<file path="src/rtl/combined_wire_pkg.sv">
// Shared writeback types: register, jump and CSR write records plus the commit entry
// that bundles one of each for the in-order commit buffer.
package combined_wire;
  typedef logic        bool;
  typedef logic [31:0] word_t;
  typedef logic [4:0]  reg_addr;

  typedef struct packed {
    logic    reg_write_enable;
    reg_addr reg_dest_addr;
    word_t   reg_write_data;
  } reg_writer;

  typedef struct packed {
    logic  jump_inst;
    logic  do_jump;
    word_t dest_addr;
  } jump_writer;

  typedef struct packed {
    logic [11:0] csr_addr;
    word_t       csr_data;
  } csr_writer;

  typedef struct packed {
    reg_writer  reg_w;
    jump_writer jump_w;
    bool        csr_en;
    csr_writer  csr_w;
  } commit_entry;

  localparam int WB_COMMIT_DEPTH_DEFAULT = 4;
endpackage

</file>
<file path="src/rtl/wb_commit_buffer_fwd.sv">
// Forwarding lookup for one port: youngest occupied entry writing the requested register wins.
// Only compiled into the buffer when WB_COMMIT_FWD_EN is defined.
module wb_commit_fwd
  import combined_wire::*;
#(
  parameter int DEPTH = WB_COMMIT_DEPTH_DEFAULT
) (
  input  commit_entry                    entries [DEPTH],
  input  logic [$clog2(DEPTH+1)-1:0]     count,
  input  logic [$clog2(DEPTH)-1:0]       head,
  input  reg_addr                        addr,
  output logic                           hit,
  output word_t                          data
);
  localparam int PW = $clog2(DEPTH);
  localparam int CW = $clog2(DEPTH + 1);

  // Walk oldest to youngest so a younger match overrides an older one.
  always_comb begin
    logic [PW-1:0] idx;
    hit  = 1'b0;
    data = '0;
    idx  = head;
    for (int i = 0; i < DEPTH; i++) begin
      idx = head + PW'(i);
      if ((CW'(i) < count) && (addr != '0) &&
          entries[idx].reg_w.reg_write_enable &&
          (entries[idx].reg_w.reg_dest_addr == addr)) begin
        hit  = 1'b1;
        data = entries[idx].reg_w.reg_write_data;
      end
    end
  end
endmodule

</file>
<file path="src/rtl/wb_commit_buffer.sv">
// In-order commit buffer: entries retire one per cycle; a retiring taken jump squashes younger
// entries. Define WB_COMMIT_FWD_EN to add the decode forwarding lookup ports.
//
// Handshake: a transfer happens on a clock edge where valid && ready; valid never depends on
// ready, and in_ready/out_valid depend on registered state only.
module wb_commit_buffer
  import combined_wire::*;
#(
  parameter int DEPTH = WB_COMMIT_DEPTH_DEFAULT
`ifdef WB_COMMIT_FWD_EN
  , parameter int NUM_FWD = 2
`endif
) (
  input  logic                         clk,
  input  logic                         reset_n,
  input  logic                         flush,
  input  logic                         in_valid,
  output logic                         in_ready,
  input  reg_writer                    in_reg,
  input  jump_writer                   in_jump,
  input  bool                          in_csr_en,
  input  csr_writer                    in_csr,
  output logic                         out_valid,
  input  logic                         out_ready,
  output reg_writer                    out_reg,
  output jump_writer                   out_jump,
  output bool                          out_csr_en,
  output csr_writer                    out_csr,
  output logic [$clog2(DEPTH+1)-1:0]   count,
  output logic [63:0]                  retire_count,
  output logic                         squash
`ifdef WB_COMMIT_FWD_EN
  ,
  input  reg_addr                      fwd_addr [NUM_FWD],
  output logic                         fwd_hit  [NUM_FWD],
  output word_t                        fwd_data [NUM_FWD]
`endif
);
  localparam int PW = $clog2(DEPTH);
  localparam int CW = $clog2(DEPTH + 1);

  commit_entry   mem [DEPTH];
  logic [PW-1:0] head, tail, head_next;
  commit_entry   in_entry, head_entry;
  logic          push, pop, taken, write_en;

  assign in_ready  = (count < CW'(DEPTH));
  assign out_valid = (count != '0);
  assign push      = in_valid && in_ready;
  assign pop       = out_valid && out_ready;

  assign head_entry = mem[head];
  assign out_reg    = head_entry.reg_w;
  assign out_jump   = head_entry.jump_w;
  assign out_csr_en = head_entry.csr_en;
  assign out_csr    = head_entry.csr_w;

  assign taken     = pop && head_entry.jump_w.jump_inst && head_entry.jump_w.do_jump;
  // Flush outranks the squash, so no squash pulse is reported under a flush.
  assign squash    = taken && !flush;
  assign head_next = pop ? head + PW'(1) : head;
  assign write_en  = push && !flush && !taken;

  // Writes to x0 are architecturally void, so drop the enable at enqueue.
  always_comb begin
    in_entry        = '{reg_w: in_reg, jump_w: in_jump, csr_en: in_csr_en, csr_w: in_csr};
    in_entry.reg_w.reg_write_enable = in_reg.reg_write_enable && (in_reg.reg_dest_addr != '0);
  end

  always_ff @(posedge clk) begin
    if (write_en) mem[tail] <= in_entry;
  end

  always_ff @(posedge clk) begin
    if (!reset_n) begin
      head         <= '0;
      tail         <= '0;
      count        <= '0;
      retire_count <= '0;
    end else begin
      head <= head_next;
      if (pop) retire_count <= retire_count + 64'd1;
      if (flush || taken) begin
        count <= '0;
        tail  <= head_next;
      end else begin
        if (push) tail <= tail + PW'(1);
        case ({push, pop})
          2'b10:   count <= count + CW'(1);
          2'b01:   count <= count - CW'(1);
          default: count <= count;
        endcase
      end
    end
  end

`ifdef WB_COMMIT_FWD_EN
  for (genvar g = 0; g < NUM_FWD; g++) begin : g_fwd
    wb_commit_fwd #(.DEPTH(DEPTH)) u_fwd (
      .entries (mem),
      .count   (count),
      .head    (head),
      .addr    (fwd_addr[g]),
      .hit     (fwd_hit[g]),
      .data    (fwd_data[g])
    );
  end
`endif
endmodule

</file>
<file path="config.mk">
export PLATFORM = ihp-sg13g2
export DESIGN_NAME = wb_commit_buffer
export DESIGN_NICKNAME = d
export VERILOG_FILES = /design/src/rtl/combined_wire_pkg.sv /design/src/rtl/wb_commit_buffer_fwd.sv /design/src/rtl/wb_commit_buffer.sv
export SDC_FILE = /design/constraint.sdc
export NUM_CORES = 1
export LEC_CHECK = 0
export BUFFER_PORTS_ARGS = -buffer_cell sg13g2_buf_2
export CAP_MARGIN = 20
export CORE_MARGIN = 18
export CORE_UTILIZATION = 35
export DETAILED_ROUTE_END_ITERATION = 12
export PLACE_DENSITY = 0.63
export SETUP_SLACK_MARGIN = 0.3
export SLEW_MARGIN = 20
export SYNTH_ARGS = -nofsm -noshare
export SYNTH_HDL_FRONTEND = slang
export SYNTH_SLANG_ARGS = --single-unit
</file>
<file path="constraint.sdc">
create_clock -name clk -period 1.3 [get_ports clk]
set_input_delay 0.195 -clock clk [delete_from_list [all_inputs] [get_ports clk]]
set_output_delay 0.195 -clock clk [all_outputs]
set_load 0.005 [all_outputs]
</file>
# Word-level counts from Yosys, hierarchy flattened
# Memories as Yosys holds them, arrays and structs flattened. A register that Yosys moved wholly into a read port is not among the register bits.
# Index checks and enable logic that the tools add are counted.
# W data, S select, Z words.
[totals]
mem_bits_rw = 468
latch_bits = 0
mem_count = 1
reg_bits = 71
romBits = 0
inputBits = 122
wordCells = 37
[classes]
magnitude_cmp = 1
n_reduce_logical = 16
n_eq_ne = 2
bitwise_logic = 1
shift = 0
n_div = 0
add_sub_neg = 5
n_mul = 0
muxes = 7
[memory_table]
columns = ["name", "words", "width", "rd", "rd_ports_with_merged_regs", "write_ports", "line", "text"]
rows = [
  ["mem", 4, 117, 1, 1, 1, "wb_commit_buffer.sv:42", "commit_entry mem [DEPTH];"],
]
[ops]
columns = ["op", "n"]
rows = [
  ["$add A64 B1 Y64 const B", 1],
  ["$logic_and A1 B1 Y1", 8],
  ["$mux W2", 4],
  ["$pmux W3 S2", 1],
  ["$reduce_bool A5 Y1", 1],
  ["$add A2 B1 Y2 const B", 2],
  ["$reduce_bool A2 Y1", 2],
  ["$add A3 B1 Y3 const B", 1],
  ["$lt A3 B3 Y1 const B", 1],
  ["$reduce_bool A3 Y1", 1],
  ["$sub A3 B1 Y3 const B", 1],
  ["$eq A2 B1 Y1 const B", 1],
  ["$eq A2 B2 Y1 const B", 1],
  ["$logic_not A1 Y1", 2],
  ["$mux W1", 2],
  ["$reduce_or A2 Y1", 1],
  ["$logic_or A1 B1 Y1", 1],
  ["$not A1 Y1", 1],
]

# Longest topological paths before layout
# Gate-level depths: netlist (run 1).
[depth]
ltp_word = 8
mapped_depth = 12

# Worst setup path after synthesis (run 1)
# No wires, ideal clock.
[synth_path]
path_kind = "flip-flop to flip-flop"
start = "register, netlist name head[0]"
end = "memory mem[1][10] in the netlist's numbering"
slack_ns = -0.073
path_stages_with_launch = 11
setup_time_ns = 0.118
arrival_time_ns = 1.255
required_time_ns = 1.182
cell_sequence = "dfrbpq_1 > buf_8 > mux4_1 > nand4_1 > nand2b_1 > buf_4 > or3_2 > buf_8 > buf_16 > buf_16 > mux2_1"
[synth_rtl]
columns = ["item", "line"]
rows = [
  ["to (decl)", "wb_commit_buffer.sv:42"],
]

==> run_results.csv, run 1 <==
group,metric,value,unit
place,port_buffers,308,
final_layout,num-nets-final,3037,
synth,ys_ff_latch,539,
global_routing,grt_pass1_vias,17500,
final_layout,final_cell_mix,"539 x tiehi, 516 x dfrbpq_1, 472 x mux2_1",
hold_path,min_path_type,"primary input to flop",
sta,period_needed,1640,ps
detailed_routing,vias,15800,
final_layout,synthToLayoutAreaGrowth,46.1,%
final_layout,multi_input_area,16500,µm²
final_layout,fin_area,66700,µm²
place,hpwl,67600,µm
sta,finalMaxSlewViolations,0,
job,max-cap-violations,0,
pwr,p_total,50.6,mW
final_layout,regArea,26400,µm²
setup_path,cp-end-kind,"flop",
sta,worst_pin_slew,228,ps
run_status,status,"complete, but fails checks",
sta,layout_worst_path_cycle_share,1.26,
setup_path,critPathKind,"flop to flop",
setup_path,crit_arrival,1870,ps
pwr,ir_drop,11.0,mV
global_routing,antenna_found_initial,0,
place,gp_congestion,0.559,
cts,root_buffer,"buf_16",
die,initial_core_util,0.353,
synth,ys_warn_count,1,
cts,clock_latency,360,ps
cts,cts_tree,"done",
final_layout,drive_above_1_share,0.265,
detailed_routing,viasPerCell,5.41,
pwr,power.internal,42.2,mW
die,core-area,129000,µm²
pwr,switching_share,0.166,
place,pre_cts_ws,-317,ps
final_layout,fillers,6574,
setup_path,cp-startpoint,"head[0]",
die,die_y,397,µm
pwr,power_frac_clock,0.320,
final_layout,antennaDiodeCount,0,
run_status,violations,"fanout limit, setup timing",
sta,drv_fanout,1,
synth,ys_seq_area_frac,0.579,
cts,clock-sinks,539,
cts,cts-htree-levels,4,
cts,cts_buffer_depth,3,
die,die_x,397,µm
setup_path,cp_max_fo,6,
sta,setup_viol,634,
pwr,p_leak,4630,nW
pwr,p_sw,8.43,mW
global_routing,grt_pass1_wl,136000,µm
synth,netlist_instances,1618,
synth,syn_area_per_cell,28.2,µm²
setup_path,worst_setup_path_start_kind,"flop",
die,nWellTaps,0,
global_routing,grt-ovfl-total,0,
detailed_routing,drt-initial-drc-count,557,
detailed_routing,drtAntennaViolNets,0,
die,io_pins,309,
sta,max_freq,608,MHz
setup_path,crit_required,1530,ps
pwr,power.density,760,nW/µm²
global_routing,grt_usage,0.0736,
sta,rsz0062_at_grt,"true",
die,rows,95,
detailed_routing,wire_per_inst,31.4,µm
setup_path,r2r_slack,-340,ps
sta,slew_headroom,0.909,
detailed_routing,routed_wl,91800,µm
final_layout,fin_util,0.515,
sta,setup_slack,-344,ps
cts,numCtsBuffers,85,
final_layout,layout_commonest_cell,"tiehi",
global_routing,grt_max_degree,17,
synth,synthDistinctLibCells,36,
sta,fin_skew,33.7,ps
detailed_routing,drt_drc_violations_left,0,
pwr,p_seq_frac,0.561,
pwr,p_comb_frac,0.119,
sta,hold_violations,0,
detailed_routing,dr.pass1.iters,4,
synth,synthesis.area,45600,µm²
place,placed_cell_area,53400,µm²
hold_path,min_from,"in_reg[18]",
setup_path,rr_startpoint,"head[0]",
die,die-area,158000,µm²
cts,clkTransAtPathRegs,30,ps
[cells in the mapped netlist, drive strengths merged]
library cell  number  share of area
nor3              12         0.0030
nand2             27         0.0043
mux4             117          0.098
or2                2        0.00040
and4               5         0.0016
a21oi             22         0.0052
nor2              59         0.0094
nor4              13         0.0041
nand2b             3        0.00060
tiehi              1        0.00016
inv               17         0.0022
nand3             28         0.0056
nand4             34         0.0081
mux2             472           0.19
nand3b             7         0.0019
or3               16         0.0045
a22oi              1        0.00024
dfrbpq           539           0.58
nor2b              4        0.00087
xor2              22         0.0070
buf              151          0.061
and2              12         0.0024
o21ai             25         0.0050
xnor2             23         0.0073
and3               6         0.0017
[worst max-delay path, stage by stage, from the launching register on]
cell and delay [ps]:
dfrbpq_2 220, mux4_1 240, nand4_1 200, nor2b_2 160
nand3b_1 60, buf_4 110, buf_8 80, buf_16 80
buf_16 70, buf_16 70, buf_1 80, mux2_1 160
[sequential cells by signal, summed over array words and instances (netlist names)]
name          count
retire_count     64
tail              2
head              2
count             3
mem             468
[metal layers]
layer	part of all wire	up-vias	wire (µm)	track usage
Metal1	-	8553	-	-
Metal2	0.53	7156	48900	0.171
Metal3	0.46	110	42400	0.126
Metal4	0.0059	4	539	0.000503
Metal5	0.00012	-	11	0
[per-stage QoR]
step,hold slack [ps],TNS (ps),cells
6_report,88.4,-137300,2926
5_1_grt,0.700,-234750,2926
4_1_cts,0.702,-95050,2827
3_5_place_dp,309,-121340,2609
3_3_place_gp,308,-108070,2609
2_1_floorplan,299,-14960,2156
[what timing repair did]
action / CTS / global route
pin swaps: 27 / 24
hold endpoints to repair: 189 / 101
hold buffers: 61 / 29
setup buffers: 59 / 70
resized for setup: 366 / 182
gates cloned: 0 / 0
endpoints found under the setup margin: 690 / 713
[power groups by stage]
stage	clock [mW]	sequential (mW)	combinational, mW
floorplan	0	28.1	3.56
global placement	0	28.5	4.97
detailed placement	0	28.6	5.03
CTS	16.4	28.5	5.77
global route	17.1	28.7	6.49
finish	16.2	28.4	6.01
[final cells by class]
class / count / share of cell area
inverter: 17 / 0.00169
multi-input combinational: 910 / 0.248
tie: 539 / 0.0587
sequential: 539 / 0.397
clock buffer: 98 / 0.0667
timing repair buffer: 823 / 0.228
[worst paths after layout]
kind,end,depth (start not counted)
min,mem[2][97],2
max reg2reg,mem[0][44],11
max,mem[0][44],11
min reg2reg,mem[0][104],1
[cell families (layout without fill, tap and decap cells)]
| logic type | count (synthesis) | after routing | synth area share |
|---|---|---|---|
| xor+xnor | 45 | 45 | 0.0143 |
| other cells | 1 | 539 | 0.000159 |
| buf+inv | 168 | 938 | 0.0629 |
| simple gates | 228 | 228 | 0.0484 |
| compound gates | 48 | 48 | 0.0104 |
| mux | 589 | 589 | 0.285 |
| flops | 539 | 539 | 0.579 |
Power figures use the tool's default switching activity.
==> inputs of run 2 (changes only) <==
- CORE_UTILIZATION: 35 -> 45
- PLACE_DENSITY: 0.63 -> 0.76
==> run 2 against run 1 <==
The run still ends with fanout limit, setup timing unresolved. Clock power about the same. Sequential share of layout area increased by 1.8 points. Highest routed layer unchanged. Critical path depth decreased by 2. Critical endpoint is now mem[2][3].
==> run_results.csv, run 2 (synthesized netlist as in run 1, its figures left out) <==
group,metric,value,unit
place,placed_cell_area,53200,µm²
job,max-cap-violations,0,
die,die_y,354,µm
sta,max_freq,654,MHz
global_routing,antenna_found_initial,0,
setup_path,cp-end-kind,"flop",
die,die_x,354,µm
place,dp_cells,2609,
global_routing,grt_max_degree,17,
place,hpwl,67600,µm
global_routing,grt_use_metal4,0.0000336,
global_routing,metal3_usage,0.165,
setup_path,cp_max_fo,8,
die,nWellTaps,0,
cts,cts-htree-levels,4,
detailed_routing,drt_drc_violations_left,0,
final_layout,regMostFlops,"mem",
final_layout,largest_reg_flops,468,
global_routing,grt_use_metal2,0.215,
sta,setup_viol,626,
sta,rsz0062_at_grt,"true",
cts,numCtsBuffers,85,
sta,drv_fanout,1,
detailed_routing,drt-initial-drc-count,596,
cts,clock-sinks,539,
final_layout,final_cell_mix,"539 x tiehi, 529 x dfrbpq_1, 472 x mux2_1",
cts,cts_tree,"done",
detailed_routing,viasPerCell,5.69,
final_layout,top_regs,"mem: 468 flops, retire_count: 64 flops, count: 3 flops",
sta,setup_slack,-228,ps
sta,finalMaxSlewViolations,0,
sta,fin_skew,6.06,ps
final_layout,synthToLayoutAreaGrowth,39.7,%
setup_path,crit_required,1510,ps
cts,clkTransAtPathRegs,20,ps
setup_path,critPathKind,"flop to flop",
final_layout,final_cells,2795,
cts,clock_latency,330,ps
detailed_routing,dr.pass1.iters,5,
global_routing,grt_usage,0.0939,
final_layout,fin_area,63700,µm²
final_layout,layout_commonest_cell,"tiehi",
place,port_buffers,308,
pwr,ir_drop,15.6,mV
setup_path,crit_arrival,1740,ps
final_layout,drive_above_1_share,0.274,
run_status,violations,"fanout limit, setup timing",
final_layout,num-nets-final,2906,
hold_path,min_path_type,"primary input to flop",
global_routing,grt-ovfl-total,0,
final_layout,fin_util,0.632,
cts,cts_buffer_depth,3,
sta,layout_worst_path_cycle_share,1.18,
final_layout,antennaDiodeCount,0,
pwr,power.density,792,nW/µm²
global_routing,grt_pass1_wl,137000,µm
detailed_routing,vias,15900,
die,rows,84,
detailed_routing,wire_per_inst,33.6,µm
global_routing,grt.busiest_layer,"Metal2",
setup_path,critical_path.cell_chain,"mux4_1 -> nand4_1 -> nor2b_2 -> nand3_1 -> buf_2 -> buf_8 -> buf_16 -> buf_16 -> mux2_1",
setup_path,worst_path_max_delay_cell,"mux4_1",
sta,worst_pin_slew,268,ps
setup_path,worst_setup_path_start_kind,"flop",
die,core-area,101000,µm²
setup_path,worst_path_largest_cell_delay,260,ps
sta,slew_headroom,0.893,
run_status,status,"complete, but fails checks",
detailed_routing,routed_wl,93800,µm
die,initial_core_util,0.452,
die,io_pins,309,
pwr,p_leak,3000,nW
setup_path,crit_top_cell,"buf_16",
die,die-area,126000,µm²
place,gp_congestion,0.574,
global_routing,grt_pass1_vias,17500,
detailed_routing,drtAntennaViolNets,0,
sta,hold_violations,0,
sta,period_needed,1530,ps
cts,root_buffer,"buf_16",
## run 2: cell count changes in the layout (fill, tap and decap cells not counted), sizes merged
cell         delta
dlygate4sd3    -90
buf            -41
## run 2: final cells by class
cell class,count,area [µm²]
tie,539,3910
inverter,17,105
sequential,539,26400
multi-input combinational,910,16500
clock buffer,98,4450
fill,4296,37200
timing repair buffer,692,12300
## run 2: per-stage QoR
stage	setup WS, ps	power, mW	hold WS, ps	setup TNS (ps)
finish	-228	50.5	74.9	-94290
CTS	-198	50.3	4.60	-82610
floorplan	-63.3	31.6	299	-14960
global placement	-265	33.4	308	-77850
detailed placement	-281	33.7	309	-97460
global route	-357	52.0	7.06	-154840
## run 2: critical path: cells and delay by family (launching register included)
| family | cells | cell delay (ps) |
|---|---|---|
| buffers and inverters | 4 | 410 |
| flip-flops | 1 | 220 |
| multiplexers | 2 | 400 |
| AND/OR/NAND/NOR | 3 | 380 |
## run 2: worst paths after layout
| kind | slack, ps | endpoint | from | cells past startpoint |
|---|---|---|---|---|
| setup / recovery | -230 | mem[2][3] | head[0] | 9 |
| hold / removal | 70 | mem[2][75] | in_jump[30] | 2 |
| setup reg to reg | -230 | mem[2][3] | head[0] | 9 |
| hold reg to reg | 310 | mem[1][100] | mem[1][100] | 1 |
## run 2: timing repair
item / in CTS / in global routing
endpoints found under the setup margin: 673 / 704
hold buffers: 0 / 0
resized for setup: 286 / 226
setup buffers: 50 / 38
pin swaps: 4 / 36
hold endpoints to repair: 0 / 0
gates cloned: 0 / 0
## run 2: per-layer routing
| layer | part of all wire | wire (µm) |
|---|---|---|
| Metal2 | 0.51 | 47800 |
| Metal5 | 0.0017 | 161 |
| Metal3 | 0.48 | 44800 |
| Metal4 | 0.010 | 975 |
## run 2: power by group
group	total, mW	switching (mW)	internal [mW]
logic	5.84	1.97	3.87
clock network	16.1	5.20	10.9
registers	28.5	1.34	27.2
total	50.5	8.51	42.0
